File: config.mk
export PLATFORM = ihp-sg13g2
export DESIGN_NAME = proc_seq_ctrl
export DESIGN_NICKNAME = d
export VERILOG_FILES = /design/src/rtl/proc_seq_ctrl.sv
export SDC_FILE = /design/constraint.sdc
export NUM_CORES = 1
export LEC_CHECK = 0
export BUFFER_PORTS_ARGS = -buffer_cell sg13g2_buf_2
export CAP_MARGIN = 10
export CORE_MARGIN = 20
export CORE_UTILIZATION = 50
export DETAILED_ROUTE_END_ITERATION = 16
export PLACE_DENSITY_LB_ADDON = 0.05
export SYNTH_ARGS = -nofsm -noshare
export SYNTH_HDL_FRONTEND = slang
export SYNTH_SLANG_ARGS = --single-unit
File: constraint.sdc
create_clock -name clk -period 2 [get_ports clk]
set_input_delay 0.1 -clock clk [delete_from_list [all_inputs] [get_ports clk]]
set_output_delay 0.1 -clock clk [all_outputs]
set_load 0.05 [all_outputs]
File: src/rtl/proc_seq_ctrl.sv
// proc_seq_ctrl: job sequencer that pulls pixel words from an input FIFO, applies a per-byte
// operation and pushes results to an output FIFO. Optional stall counter: PROC_STALL_CNT_EN.
module proc_seq_ctrl #(
    parameter int unsigned DATA_WIDTH = 32,
    parameter int unsigned LEN_W      = 16
) (
    input  logic                  clk,
    input  logic                  rst_n,
    input  logic                  slv_start,
    input  logic [1:0]            slv_mode,
    input  logic [7:0]            slv_proc_val,
    input  logic [LEN_W-1:0]      slv_len,
    input  logic                  fifo_empty,
    output logic                  fifo_rd,
    input  logic [DATA_WIDTH-1:0] fifo_data,
    input  logic                  out_full,
    output logic                  wr,
    output logic [DATA_WIDTH-1:0] data_out,
    output logic                  busy,
    output logic                  mstr_data_cmplt,
    output logic [15:0]           stall_cnt
);

    localparam int unsigned NBYTES = DATA_WIDTH / 8;

    typedef enum logic [1:0] {
        S_IDLE = 2'd0,
        S_RUN  = 2'd1,
        S_DONE = 2'd2
    } state_t;

    state_t                state_q, state_d;
    logic [1:0]            mode_q;
    logic [7:0]            val_q;
    logic [LEN_W-1:0]      rd_left_q, wr_left_q;
    logic [DATA_WIDTH-1:0] buf_q [2];
    logic                  wr_ptr_q, rd_ptr_q;
    logic [1:0]            cnt_q;
    logic                  inflight_q;
    logic                  start_ok;
    logic                  pop_c;
    logic [2:0]            occ_c;
    logic [DATA_WIDTH-1:0] proc_word;

    // Per-pixel operation; 9-bit intermediates expose carry/borrow for clamping.
    function automatic logic [7:0] pixel_op(input logic [1:0] mode, input logic [7:0] p,
                                            input logic [7:0] v);
        logic [8:0] sum;
        logic [8:0] diff;
        sum  = {1'b0, p} + {1'b0, v};
        diff = {1'b0, p} - {1'b0, v};
        case (mode)
            2'b01:   return sum[8]  ? 8'hFF : sum[7:0];
            2'b10:   return diff[8] ? 8'h00 : diff[7:0];
            2'b11:   return diff[8] ? 8'h00 : 8'hFF;
            default: return p;
        endcase
    endfunction

    always_comb begin
        proc_word = '0;
        for (int unsigned i = 0; i < NBYTES; i++) begin
            proc_word[i*8 +: 8] = pixel_op(mode_q, fifo_data[i*8 +: 8], val_q);
        end
    end

    assign start_ok        = (state_q == S_IDLE) && slv_start;
    assign pop_c           = (cnt_q != 2'd0) && !out_full;
    // Issue accounting counts the same-cycle pop so a full buffer can still stream.
    assign occ_c           = 3'(cnt_q) + 3'(inflight_q) - 3'(pop_c);
    assign data_out        = buf_q[rd_ptr_q];
    assign busy            = (state_q != S_IDLE);
    assign mstr_data_cmplt = (state_q == S_DONE);

    always_ff @(posedge clk or negedge rst_n) begin
        if (!rst_n) state_q <= S_IDLE;
        else        state_q <= state_d;
    end

    always_comb begin
        state_d = state_q;
        fifo_rd = 1'b0;
        wr      = 1'b0;
        case (state_q)
            S_IDLE: begin
                if (slv_start) state_d = (slv_len == '0) ? S_DONE : S_RUN;
            end
            S_RUN: begin
                fifo_rd = (rd_left_q != '0) && !fifo_empty && (occ_c < 3'd2);
                wr      = pop_c;
                if (pop_c && (wr_left_q == LEN_W'(1))) state_d = S_DONE;
            end
            S_DONE:  state_d = S_IDLE;
            default: state_d = S_IDLE;
        endcase
    end

    // Job config, word counters and the 2-entry result buffer.
    always_ff @(posedge clk or negedge rst_n) begin
        if (!rst_n) begin
            mode_q     <= 2'b00;
            val_q      <= 8'h00;
            rd_left_q  <= '0;
            wr_left_q  <= '0;
            buf_q[0]   <= '0;
            buf_q[1]   <= '0;
            wr_ptr_q   <= 1'b0;
            rd_ptr_q   <= 1'b0;
            cnt_q      <= 2'd0;
            inflight_q <= 1'b0;
        end else begin
            inflight_q <= fifo_rd;
            if (start_ok) begin
                mode_q    <= slv_mode;
                val_q     <= slv_proc_val;
                rd_left_q <= slv_len;
                wr_left_q <= slv_len;
            end else begin
                if (fifo_rd) rd_left_q <= rd_left_q - LEN_W'(1);
                if (wr)      wr_left_q <= wr_left_q - LEN_W'(1);
            end
            if (inflight_q) begin
                buf_q[wr_ptr_q] <= proc_word;
                wr_ptr_q        <= ~wr_ptr_q;
            end
            if (wr) rd_ptr_q <= ~rd_ptr_q;
            cnt_q <= cnt_q + 2'(inflight_q) - 2'(wr);
        end
    end

`ifdef PROC_STALL_CNT_EN
    logic [15:0] stall_q;

    // Counts RUN cycles where a result is waiting on a full output FIFO.
    always_ff @(posedge clk or negedge rst_n) begin
        if (!rst_n) begin
            stall_q <= 16'h0000;
        end else if (start_ok) begin
            stall_q <= 16'h0000;
        end else if ((state_q == S_RUN) && (cnt_q != 2'd0) && out_full &&
                     (stall_q != 16'hFFFF)) begin
            stall_q <= stall_q + 16'd1;
        end
    end

    assign stall_cnt = stall_q;
`else
    assign stall_cnt = 16'h0000;
`endif

endmodule
[After elaboration in Yosys (flattened, before gate mapping)]
Index checks and enable logic that the tools add are counted.
Word-level totals
  bits in registers: 113
  input port bits: 63
  output and inout bits: 52
  logic and storage cells: 89
Operators by class
  add/subtract/negate cells: 14
  order comparisons: 4
  equality and inequality tests: 8
  multiplexer cells: 32
  bitwise logic cells: 4
  reduce and logical (&&, ||, !) cells: 16
Operator list (count)
  2-to-1 mux 32 bit: 4
  2-to-1 mux 8 bit: 12
  one-hot mux 8 bit (3 select lines): 4
  bitwise mux 64 bit: 1
  2-to-1 mux 16 bit: 4
  adder 8 x 8 -> 9 bit: 4
  subtractor 8 x 8 -> 9 bit: 4
  demux 32 bit (select 1 bit): 1
  subtractor 16 x 1 -> 16 bit, second input constant: 2
  equality test 16 x 1 -> 1 bit, second input constant: 1
  logical NOT 16 bit: 1
  nonzero test 16 bit: 1
  nonzero test 2 bit: 4
  equality test 2 bit, second input constant: 3
  logical AND 1 bit: 6
  2-to-1 mux 2 bit: 3
  equality test 2 x 1 -> 1 bit, second input constant: 2
  >= comparator 2 bit, second input constant: 2
  != test 2 bit, second input constant: 2
  inverter 1 -> 2 bit: 2
  one-hot mux 2 bit (2 select lines): 1
  adder 2 x 1 -> 3 bit: 1
  less-than comparator 3 x 2 -> 1 bit, second input constant: 1
  subtractor 3 x 1 -> 3 bit: 1
  8 further kinds: 11

[Depth between registers and ports, before layout]
Gate-level depths: netlist of the first run.
  depth in word-level cells: 8
  depth in mapped cells: 13
  mapped depth without buffers: 9

[Worst setup path after synthesis of the first run]
No wires, ideal clock.
  path kind: flip-flop to flip-flop
  start: reg val_q[0]
  end: reg buf_q[14] in the netlist's numbering
  library setup time: 0.122 ns
  arrival: 1.610 ns
  required time: 1.878 ns
  slack: 0.268 ns
  stages on the path, launching flop included: 12
  buffers on the path: 2
  clock period less this slack: 1.732 ns
  path through: dfrbpq_1 > buf_8 > a21oi_2 > a221oi_1 > a221oi_1 > a221oi_1 > o21ai_1 > a21oi_2 > or3_1 > buf_8 > or3_1 > mux2_1
Between the ends
  word-level cells in the longest chain between the ends: 4
  elaborated cells between the ends (all ways): 7
  classes of those cells: add/sub: 2; mux: 5
RTL lines
  start, declared: line 34  | logic [7:0] val_q;
  start signal, assigned: line 115  | val_q <= slv_proc_val;
  subtractor 8 x 8 -> 9 bit or adder 8 x 8 -> 9 bit (tied branches): line 51, 50
  2-to-1 mux 8 bit (on tied branches): line 55, 53, 54
  one-hot mux 8 bit (3 select lines) *: line 52  | case (mode)
  bitwise mux 64 bit *: line 123  | buf_q[wr_ptr_q] <= proc_word;
  end signal, assigned by index: line 123
  end, declared: line 36  | logic [DATA_WIDTH-1:0] buf_q [2];
Every way passes the cells marked *; elsewhere a longest branch is shown, timed or not.
A chain may end at the register's enable or synchronous reset.

[Worst setup path in the final report of the first run]
  start: reg val_q[0]
  end: reg buf_q[46] in the netlist's numbering
The elaborated chain is that of the path after synthesis.

==> results.md, run 1 <==
- CP cell instances: a21oi_2 > a221oi_1 > a221oi_1 > a221oi_1 > buf_2 > o21ai_1 > a21oi_2 > or3_2 > buf_1 > or3_1 > mux2_1
- Clk slew on worst S/H paths: 30 ps
- Hold Path Cell Cnt: 4
- Area Growth Syn to Fin: 20.04%
- Synth top area cells: dfrbpq_1 34%, nand2_1 7.1%, o21ai_1 6.9%, xnor2_1 5.9%, mux2_1 5.6%
- Share of cells above drive strength 1: 0.1349
- Crit share post-route: 0.9508
- Post-synth top area cell: dfrbpq_1
- RSZ-0062 raised after global routing: false
- Max incr delay on CP: 230 ps
- CTS H-tree depth: 5
- Final nets: 1503
- Worst path required time: ~2300 ps
- Static Leakage: 854.8 nW
- CP Max Fanout: 5
- Pre-Repair DR Iteration Count: 4
- First-pass GRT wire length: 61680 um
- Row cnt: 46
- Fin. max-slew vios: 0
- Top cells by count, synth: 158 x nand2_1, 124 x nor2_1, 124 x o21ai_1
- Rel. slew slack: 0.8397
- Detailed placement HPWL: between 30000 and 40000 um
- Status: finished with violations
- Clk sink count: 113
- Global Route Metal3 Usage: 0.1993
- Busiest grt layer: Metal2
- Reg-to-reg setup timing slack: slightly below 100 ps
- Worst-skew pair later-pin latency: roughly 380 ps
- PnR Total Power: between 15 and 20 mW
- Die X: 220.2 um
- Syn. warnings: 1
- Via count: approximately 9100
- Grt Metal2 use: 0.2424
- Dpl cells: 1336
- Hold crit path type: in -> reg
- Slew @ Worst Pin: 402.0 ps
- CTS Buf Count: 49
- Initial drt markers: 433
- Metal4 Use GR: 0.003015
- Vias per cell: 6.278
- Routed wire length: 40490 um
- Number of antenna violations at the first check in global routing: 0
- Core area: 0.03130 mm2
- TAP cells: 0
- All-Layer GR Usage: 0.1103
- Top FF cell, synth: dfrbpq_1
- Worst R2R Path Depth: 11
- # setup viols final: 0
- Seq/Total Area, Yosys: 0.3410
- Critical path class: reg -> reg
- Post-detailed-route wirelength per cell: 27.87 um
- Chip height: 220.2 um
- Critical Path Slowest Stage Cell: a221oi_1
- Most frequent cell after synthesis: nand2_1
- Cell Area, Synth: 0.01623 mm2
- Violated checks: max-fanout violations
- IO Port Bufs: 98
- Clock Tree Root: buf_8
- Vias in the first global route: between 9000 and 10000
- Hold slack: 72.67 ps
- Synth Instances: 1217
- CTS tree: done
- P per Cell Area: 832.1 mW/mm2
- MaxCap Viol Count: 0
- Antenna Violating Nets Remaining: 0
- Final GP Congestion: between 0.5 and 0.6
- Pins over their fanout limit: 1
- CP Launch Type: register
- Starting density of the core: 0.5187
- DIE AREA: 0.04848 mm2
- Number of I/O pins: 115
- N_diodes: 0
- Worst VDD drop: 0.01146 V
- Fin crit period: 1902 ps
- Buffers from clock root to sink, at most: 3
- Synthesized area per cell: 13.34 um2
- Fin. Hold Viols: 0
- DRC Markers: 0
- Crit path arrival time: 2150 ps
- Count of different cell masters after synthesis: 36
- Most used cell, CP: a221oi_1
- GRT Residual Overflow: 0
- Crit path capture type: register
- Finished Layout Cells: 1453
- Largest net degree at the start of global routing: 17
- Synthesized flop and latch total: 113
- Highest Clock Rate: 0.5259 GHz
- Share of the synthesized area in the top cell type: 0.3410
- Fin Clk Skew: 17.63 ps
==> kinds of logic (layout without fill, tap and decap cells) <==
| kind of cell | after synthesis | in the layout | share of synthesized area |
|---|---|---|---|
| and+or+nand+nor | 515 | 515 | 0.2723 |
| AOI/OAI and AO/OA | 288 | 288 | 0.1791 |
| buffers and inverters | 171 | 392 | 0.08059 |
| DFF | 113 | 113 | 0.3410 |
| xor gates and xnor gates | 79 | 79 | 0.07064 |
| muxes | 50 | 50 | 0.05589 |
| other | 1 | 16 | 0.0004471 |
==> repair_timing <==
item | in CTS | in global routing
setup endpoints to repair | 13 | 61
hold buffers | 28 | 0
hold endpoints to repair | 42 | 0
pin swaps | 8 | 19
setup buffers | 7 | 18
gates resized for setup | 1 | 16
==> cell usage in the layout, fill, tap and decap left out, types with 25 or more instances in the layout <==
master / synthesis / layout
dfrbpq_1: 113 / 110
dlygate4sd3_1: 0 / 28
nor2_1: 124 / 124
xnor2_1: 66 / 66
a221oi_1: 35 / 35
nor4_1: 28 / 27
buf_2: 8 / 118
buf_1: 109 / 131
o21ai_1: 124 / 124
nand2b_1: 29 / 28
nor3_1: 31 / 30
buf_8: 4 / 34
inv_1: 44 / 59
nand3_1: 41 / 41
mux2_1: 50 / 50
a22oi_1: 25 / 25
a21oi_1: 89 / 87
nand2_1: 158 / 158
==> flip-flops by register name, indices dropped and copies added, names as in the netlist, 2 cells and up <==
signal / count
rd_left_q: 16
val_q: 8
wr_left_q: 16
buf_q: 64
cnt_q: 2
mode_q: 2
state_q: 2
==> metal layers <==
metal / up-vias / wire [um]
Metal1: 4687 / -
Metal2: 4230 / 18960
Metal3: 195 / 20280
Metal4: 10 / 1123
Metal5: - / 135
==> power breakdown <==
group	switching (mW)	internal, mW	total [mW]
Clock	0.946	2.39	3.34
Combinational	4.82	3.00	7.82
Sequential	0.498	4.56	5.06
Total	6.26	9.95	16.2
==> worst paths after layout <==
kind                                    from          to
worst min-delay path            fifo_data[0]    buf_q[0]
max in group asynchronous              rst_n   buf_q[29]
worst max register to register      val_q[0]   buf_q[46]
worst min register to register    state_q[1]  state_q[1]
worst max-delay path                val_q[0]   buf_q[46]
min in group asynchronous              rst_n    cnt_q[1]
==> critical path: cells and delay by family (launching register included) <==
kind | cells | cell delay [ps]
AND/OR/NAND/NOR | 2 | 370
buffers and inverters | 2 | 230
AO/OA/AOI/OAI | 6 | 850
flip-flops | 1 | 210
multiplexers | 1 | 110
==> layout make-up <==
| cell class | instances | area, um2 |
|---|---|---|
| Clock buffer | 49 | 1504 |
| Timing Repair Buffer | 283 | 2575 |
| Sequential cell | 113 | 5541 |
| Tie cell | 16 | 116.1 |
| Fill cell | 1724 | 11810 |
| Clock inverter | 15 | 81.65 |
| Inverter | 45 | 246.8 |
| Multi-Input combinational cell | 932 | 9422 |
==> through the flow <==
| stage | instance area (um2) | utilization | setup WS [ps] | TNS, ps |
|---|---|---|---|---|
| finish | 19490 | 0.6226 | 98.34 | 0 |
| global route | 19490 | 0.6226 | 2.727 | 0 |
| CTS | 19250 | 0.6151 | -1.718 | -1.718 |
| detailed placement | 17140 | 0.5478 | -185.9 | -1096 |
| global placement | 17140 | 0.5478 | -135.4 | -640.6 |
| floorplan | 16340 | - | 267.8 | 0 |
Note: power is estimated with default switching activity, not from simulation.
==> run 2, diff against run 1 <==
Settings changed: ABC_AREA set to 1, PLACE_DENSITY set to 0.71, PLACE_DENSITY_LB_ADDON 0.05 to not set, SLEW_MARGIN set to 20.
==> run 2 against run 1 <==
The flow still finishes with violations (max-fanout violations). Die area shrank 10%. Total power shrank 7.9%. Clock-buffer cell count is the same. Area after synthesis shrank 13%. Utilization grew 4.1 points. Sequential power is essentially flat. Flip-flop and latch count is the same. Critical path type unchanged. Largest power group unchanged.
==> results.md, run 2 <==
- Worst VDD drop: 0.03052 V (+170%)
- Synth Instances: 1112 (-8.6%)
- Post-synth top area cell: dfrbpq_1
- Final nets: 1445 (-3.9%)
- Most frequent cells in the layout: 299 x nand2_1, 124 x buf_1, 120 x nor2_1
- CTS H-tree depth: 5 (unchanged)
- DRC Markers: 0 (unchanged)
- Buffers from clock root to sink, at most: 3 (unchanged)
- GRT Residual Overflow: 0 (unchanged)
- Top Registers: buf_q x64, rd_left_q x16, wr_left_q x16
- Length of routed Metal4 wiring: 1017 um (-9.4%)
- Top Family by Delay on Critical Path: simple AND/OR/NAND/NOR gates
- Cell Area, Synth: 0.01418 mm2 (-13%)
- Clk sink count: 113 (unchanged)
- Largest net degree at the start of global routing: 17 (unchanged)
- Finished Layout Cells: 1395 (-4.0%)
- Pre-Repair DR Iteration Count: 4 (unchanged)
- CP Max Fanout: 8 (+3)
- P per Cell Area: 824.2 mW/mm2 (-0.95%)
- Fin. Hold Viols: 0 (unchanged)
- Pins over their fanout limit: 1 (unchanged)
- Status: finished with violations
- Initial drt markers: 433 (unchanged)
- Count of different cell masters after synthesis: 31 (-14%)
- Most frequent cell after synthesis: nand2_1
- RSZ-0062 raised after global routing: true
- Share of cells above drive strength 1: 0.1642 (+0.02926)
- Vias per cell: 5.756 (-8.3%)
- Fin crit period: 1968 ps (+66.45 ps)
- Critical Path Slowest Stage Cell: dfrbpq_2
- # setup viols final: 0 (unchanged)
- Max incr delay on CP: 190 ps (-40 ps)
- Fin Clk Skew: 8.175 ps (-9.455 ps)
- Static Leakage: 700.5 nW (-18%)
- Routed wire length: 33540 um (-17%)
- Top reg by flops: buf_q
- Core area: 0.02731 mm2 (-13%)
- TAP cells: 0 (unchanged)
- Util after Layout: 0.6633 (+0.04065)
- CTS Buf Count: 49 (unchanged)
- Fin. max-slew vios: 0 (unchanged)
- CP Launch Type: register
- Final GP Congestion: 0.5145 (-8.6%)
- Most used cell, CP: nor2_2
- N_diodes: 0 (unchanged)
- Starting density of the core: 0.5193 (+0.0006024)
- All-Layer GR Usage: 0.1022 (-0.008106)
- Highest Clock Rate: 0.5081 GHz (-3.4%)
- IO Port Bufs: 98 (unchanged)
- Antenna Violating Nets Remaining: 0 (unchanged)
- Slew @ Worst Pin: 400.3 ps (-1.718 ps)
- Post-detailed-route wirelength per cell: 24.05 um (-14%)
- Top FF cell, synth: dfrbpq_1
- DIE AREA: 0.04343 mm2 (-10%)
- CP cell instances: inv_2 > nand2_2 > nor2_2 > nand2_2 > nor2_2 > nand2_2 > nor2_2 > nand2_2 > nor2_2 > nand2_2 > nor2_2 > nand2_2 > nor2_2 > nand3_1 > nor2_2 > nor2b_2 > buf_1 > buf_8 > nor2_2 > buf_8 > inv_4 > o21ai_1 > o21ai_1
- Worst-skew pair later-pin latency: 370 ps (about the same)
- Detailed placement HPWL: 25110 um (-22%)
- Vias in the first global route: 7968 (-14%)
- Hold crit path type: in -> reg
- First-pass GRT wire length: 50570 um (-18%)
- Clock Tree Root: buf_8
- Crit path arrival time: 2210 ps (+60 ps)
- CTS tree: done
- Die X: 208.4 um (-5.4%)
- Wire length on Metal2: 15980 um (-16%)
- Area Growth Syn to Fin: 27.73%
- Via count: 8029 (-12%)
- Synthesized area per cell: 12.75 um2 (-4.4%)
- Chip height: 208.4 um (-5.4%)
- Number of antenna violations at the first check in global routing: 0 (unchanged)
- Rel. slew slack: 0.8404 (about the same)
- MaxCap Viol Count: 0 (unchanged)
- Synth top area cells: dfrbpq_1 39%, nand2_1 16%, nor2_1 6.4%, nand3_1 4.3%, mux2_1 4.2%
- Max reg flops: 64 (unchanged)
- Dpl cells: 1253 (-6.2%)
- PnR Total Power: 14.93 mW (-7.9%)
- Row cnt: 43 (-6.5%)
- Share of the synthesized area in the top cell type: 0.3904 (+0.04941)
- CP bufs+invs: 5 (+3)
- Violated checks: max-fanout violations
- Worst path required time: 2240 ps (about the same)
- Metal3 wire len: 16540 um (-18%)
- Top Layer Used: Metal5
- Top cells by count, synth: 316 x nand2_1, 125 x nor2_1, 113 x dfrbpq_1
- Number of I/O pins: 115 (unchanged)
- Crit share post-route: 0.9841 (+0.03323)
- Most common cell after layout, fill and taps aside: nand2_1
- Crit path capture type: register
- Syn. warnings: 1 (unchanged)
- Critical path class: reg -> reg
- Synthesized flop and latch total: 113 (unchanged)
- Seq/Total Area, Yosys: 0.3904 (+0.04941)
- Clk slew on worst S/H paths: 20 ps (about the same)
-- run 2: per-layer routing --
metal | global-route usage | vias to the layer above
Metal5 | 0 | -
Metal3 | 0.1818 | 179
Metal4 | 0 | 3
Metal2 | 0.2315 | 3660
Metal1 | - | 4187
-- run 2: power breakdown --
part	total, mW	internal [mW]	switching [mW]
clock	3.37	2.39	0.979
sequential	5.09	4.57	0.522
combinational	6.47	2.47	4.00
total	14.9	9.43	5.50
-- run 2: area by class of cell --
class	instances	area, um2
flip-flops and latches	113	5545
fillers	1386	9195
multi-input cells	846	7820
clock buffers	49	1504
clock inverters	15	81.65
tie cells	16	116.1
repair buffers	268	2549
inverters	88	495.3
-- run 2: per-stage QoR --
step	cell area (um2)	worst slack, ps	setup TNS, ps	hold slack, ps
2_1_floorplan	14290	297.8	0	197.0
3_3_place_gp	15360	141.4	0	266.6
3_5_place_dp	15360	64.54	0	270.0
4_1_cts	17480	1.945	0	35.13
5_1_grt	18110	-123.3	-1603	45.99
6_report	18110	31.89	0	61.68
-- run 2: cell families after synthesis --
logic type,after synthesis,synth area share
simple gates,621,0.3456
mux,33,0.04223
buf+inv,152,0.06962
other cells,1,0.0005119
compound gates,131,0.08911
flops,113,0.3904
xor+xnor,61,0.06245
-- run 2: final timing paths --
kind / startpoint / slack [ps] / endpoint / cells past startpoint
min in group asynchronous: rst_n / 350 / wr_left_q[11] / 2
min: fifo_empty / 60 / rd_left_q[15] / 5
max: rd_left_q[0] / 30 / rd_left_q[7] / 23
min reg2reg: buf_q[12] / 290 / buf_q[12] / 2
max reg2reg: rd_left_q[0] / 30 / rd_left_q[7] / 23
max in group asynchronous: rst_n / 950 / buf_q[53] / 5
-- run 2: what timing repair did --
action                                  CTS  global route
setup buffers                             6            47
hold buffers                             28             0
resized for setup                         7            55
endpoints found under the hold margin    40             0
endpoints found under the setup margin    1            82
pin swaps                                 6            23
gates cloned                              0             0
-- run 2: tightest hold or removal path, delay by kind of cell --
family | cells | cell delay [ps]
AND/OR/NAND/NOR | 3 | 160
buffers and inverters | 1 | 50
AO/OA/AOI/OAI | 1 | 70
==> run 3, diff against run 2 <==
Settings changed: RECOVER_POWER set to 100.
==> run 3 against run 2 <==
The run still ends with max-fanout violations unresolved. Sequential share of layout area rose by 0.16 points. Global-route usage did not move. Highest routed layer is now Metal4. Critical path type unchanged. Hold slack barely moved.
==> results.md, run 3 (same netlist as run 2, synthesis figures left out) <==
- Status: finished with violations
- Violated checks: max-fanout violations
- Max reg flops: 64 (unchanged)
- Fin. max-slew vios: 0 (unchanged)
- Clk sink count: 113 (unchanged)
- Vias in the first global route: 7968 (unchanged)
- MaxCap Viol Count: 0 (unchanged)
- Share of cells above drive strength 1: 0.1312 (-0.03297)
- Worst setup margin: 33.41 ps (+1.523 ps)
- Static Leakage: 701.8 nW (+0.18%)
- Highest Clock Rate: 0.5085 GHz (about the same)
- Buffers from clock root to sink, at most: 3 (unchanged)
- Antenna Violating Nets Remaining: 0 (unchanged)
- Fin Clk Skew: 6.119 ps (-2.056 ps)
- Rel. slew slack: 0.8427 (+0.002362)
- GRT Residual Overflow: 0 (unchanged)
- Crit path capture type: register
- Pins over their fanout limit: 1 (unchanged)
- Crit path arrival time: 2210 ps (about the same)
- Area Growth Syn to Fin: 27.02%
- Hold crit path type: in -> reg
- Most common cell after layout, fill and taps aside: nand2_1
- CP Launch Type: register
- All-Layer GR Usage: 0.1022 (unchanged)
- Final TNS setup: 0 ps (unchanged)
- Sw frac: 0.3699 (+0.001633)
- CP Max Fanout: 8 (unchanged)
- Wire length on Metal2: 15990 um (about the same)
- Row cnt: 43 (unchanged)
- # setup viols final: 0 (unchanged)
- Number of I/O pins: 115 (unchanged)
- Int Pwr: 9.305 mW (-1.3%)
- CP cell instances: inv_2 > nand2_2 > nor2_2 > nand2_2 > nor2_2 > nand2_2 > nor2_2 > nand2_2 > nor2_2 > nand2_2 > nor2_2 > nand2_2 > nor2_2 > nand3_1 > nor2_2 > nor2b_2 > buf_1 > buf_8 > nor2_2 > buf_8 > inv_4 > o21ai_1 > o21ai_1
- Reg-to-reg setup timing slack: 30 ps (about the same)
- Most used cell, CP: nor2_2
- Via count: 8008 (-0.26%)
- DIE AREA: 0.04343 mm2 (unchanged)
- Pre-Repair DR Iteration Count: 4 (unchanged)
- P per Cell Area: 820.0 mW/mm2 (-0.52%)
- Worst path required time: 2250 ps (about the same)
- CTS Buf Count: 49 (unchanged)
- Max incr delay on CP: 190 ps (about the same)
- PnR Total Power: 14.77 mW (-1.1%)
- First-pass GRT wire length: 50570 um (unchanged)
- TAP cells: 0 (unchanged)
- Critical Path End: rd_left_q[7]
- Fin. Hold Viols: 0 (unchanged)
- NetSw: 5.463 mW (-0.63%)
- Critical Path Slowest Stage Cell: dfrbpq_2
- Metal3 wire len: 16450 um (-0.54%)
- Largest net degree at the start of global routing: 17 (unchanged)
- Crit. Startpoint: rd_left_q[0]
- Initial drt markers: 406 (-6.2%)
- Final Cell Area: 0.01801 mm2 (-0.55%)
- RSZ-0062 raised after global routing: true
- Chip height: 208.4 um (unchanged)
- CP Depth: 23 (unchanged)
- Placed instance area: 0.01536 mm2 (unchanged)
- Critical path class: reg -> reg
- Top Registers: buf_q x64, rd_left_q x16, wr_left_q x16
- Vias per cell: 5.741 (-0.26%)
- Number of antenna violations at the first check in global routing: 0 (unchanged)
- Detailed placement HPWL: 25110 um (unchanged)
- Slew @ Worst Pin: 394.4 ps (-5.924 ps)
- Clk slew on worst S/H paths: 20 ps (about the same)
- Worst VDD drop: 0.03059 V (+0.22%)
- Most frequent cells in the layout: 301 x nand2_1, 164 x buf_1, 122 x nor2_1
- Post-detailed-route wirelength per cell: 23.96 um (-0.37%)
- Die X: 208.4 um (unchanged)
- Worst-skew pair later-pin latency: 370 ps (about the same)
- DRC Markers: 0 (unchanged)
- Length of routed Metal4 wiring: 975 um (-4.1%)
- Final GP Congestion: 0.5145 (unchanged)
- CP bufs+invs: 5 (unchanged)
- N_diodes: 0 (unchanged)
- Hold slack: 61.37 ps (-0.3140 ps)
- CTS tree: done
- Worst R2R Start: rd_left_q[0]
- Crit share post-route: 0.9833 (about the same)
- Fin crit period: 1967 ps (-1.523 ps)
- Clock Tree Root: buf_8
- IO Port Bufs: 98 (unchanged)
- Worst R2R Path Depth: 23 (unchanged)
- Worst R2R End: rd_left_q[7]
- Combinational cell fraction of total power: 0.428 (-0.005)
- Clock power share: 0.228 (+0.002)
- Starting density of the core: 0.5193 (unchanged)
- Place WS: 64.54 ps (unchanged)
- Core area: 0.02731 mm2 (unchanged)
- Routed wire length: 33420 um (-0.37%)
- Top Family by Delay on Critical Path: simple AND/OR/NAND/NOR gates
- Top reg by flops: buf_q
- Reg power frac: 0.344 (+0.003)
- Final nets: 1445 (unchanged)
- CTS H-tree depth: 5 (unchanged)
run 3: cell types whose count changed in the layout (fill, tap and decap cells not counted):
cell      previous run  this run
buf_2              106        67
nor2_2              14        12
a21oi_1             52        53
dfrbpq_1           108       109
buf_4                3         2
a21oi_2              2         1
nand2_1            299       301
dfrbpq_2             5         4
nor2_1             120       122
buf_1              124       164
nand2_2             25        23
run 3: worst min path at each step:
| stage | start | endpoint | slack, ps | cells after the start |
|---|---|---|---|---|
| after global routing | out_full | rd_left_q[15] | 50 | 4 |
| after floorplan | rst_n | buf_q[0] | 200 | 0 |
| after CTS | out_full | rd_left_q[15] | 40 | 4 |
| final | fifo_empty | rd_left_q[15] | 60 | 5 |
| after global placement | slv_proc_val[5] | val_q[5] | 270 | 3 |
| after detailed placement | slv_proc_val[4] | val_q[4] | 270 | 3 |
run 3: power groups by stage:
stage | Combinational (mW) | Clock, mW | Sequential [mW]
floorplan | 4.46 | 0 | 4.87
global placement | 5.85 | 0 | 5.07
detailed placement | 5.91 | 0 | 5.08
CTS | 6.03 | 3.38 | 5.08
global route | 6.94 | 3.51 | 5.18
finish | 6.31 | 3.37 | 5.09
run 3: final cells by class:
class,instances,area (um2)
multi-input combinational,846,7800
tie,16,116.1
sequential,113,5543
timing repair buffer,268,2471
clock inverter,15,81.65
clock buffer,49,1504
inverter,88,495.3
fill,1404,9295
run 3: stage by stage:
| step | util | cells |
|---|---|---|
| final | 0.6596 | 1395 |
| after global routing | 0.6596 | 1395 |
| after CTS | 0.6401 | 1351 |
| after detailed placement | 0.5625 | 1253 |
| after global placement | 0.5625 | 1253 |
| after floorplan | - | 1127 |
run 3: worst reg2reg max path, stage by stage (launching register included):
cell,delay [ps]
dfrbpq_2,190
inv_2,30
nand2_2,60
nor2_2,70
nand2_2,60
nor2_2,70
nand2_2,70
nor2_2,80
nand2_2,60
nor2_2,80
nand2_2,70
nor2_2,80
nand2_2,60
nor2_2,70
nand3_1,120
nor2_2,90
nor2b_2,60
buf_1,80
buf_8,80
nor2_2,100
buf_8,110
inv_4,40
o21ai_1,40
o21ai_1,70
run 3: timing repair:
action                     CTS  global route
gates cloned                 0             0
setup endpoints to repair    1            82
hold endpoints to repair    40             0
hold buffers                28             0
pin swaps                    6            23
setup buffers                6            47
gates resized for setup      7            55
run 3: metal layers:
metal	part of all wire	GRT usage	vias up
Metal1	-	-	4189
Metal2	0.48	0.2315	3643
Metal3	0.49	0.1818	176
Metal4	0.029	0	0
Metal5	0	0	-
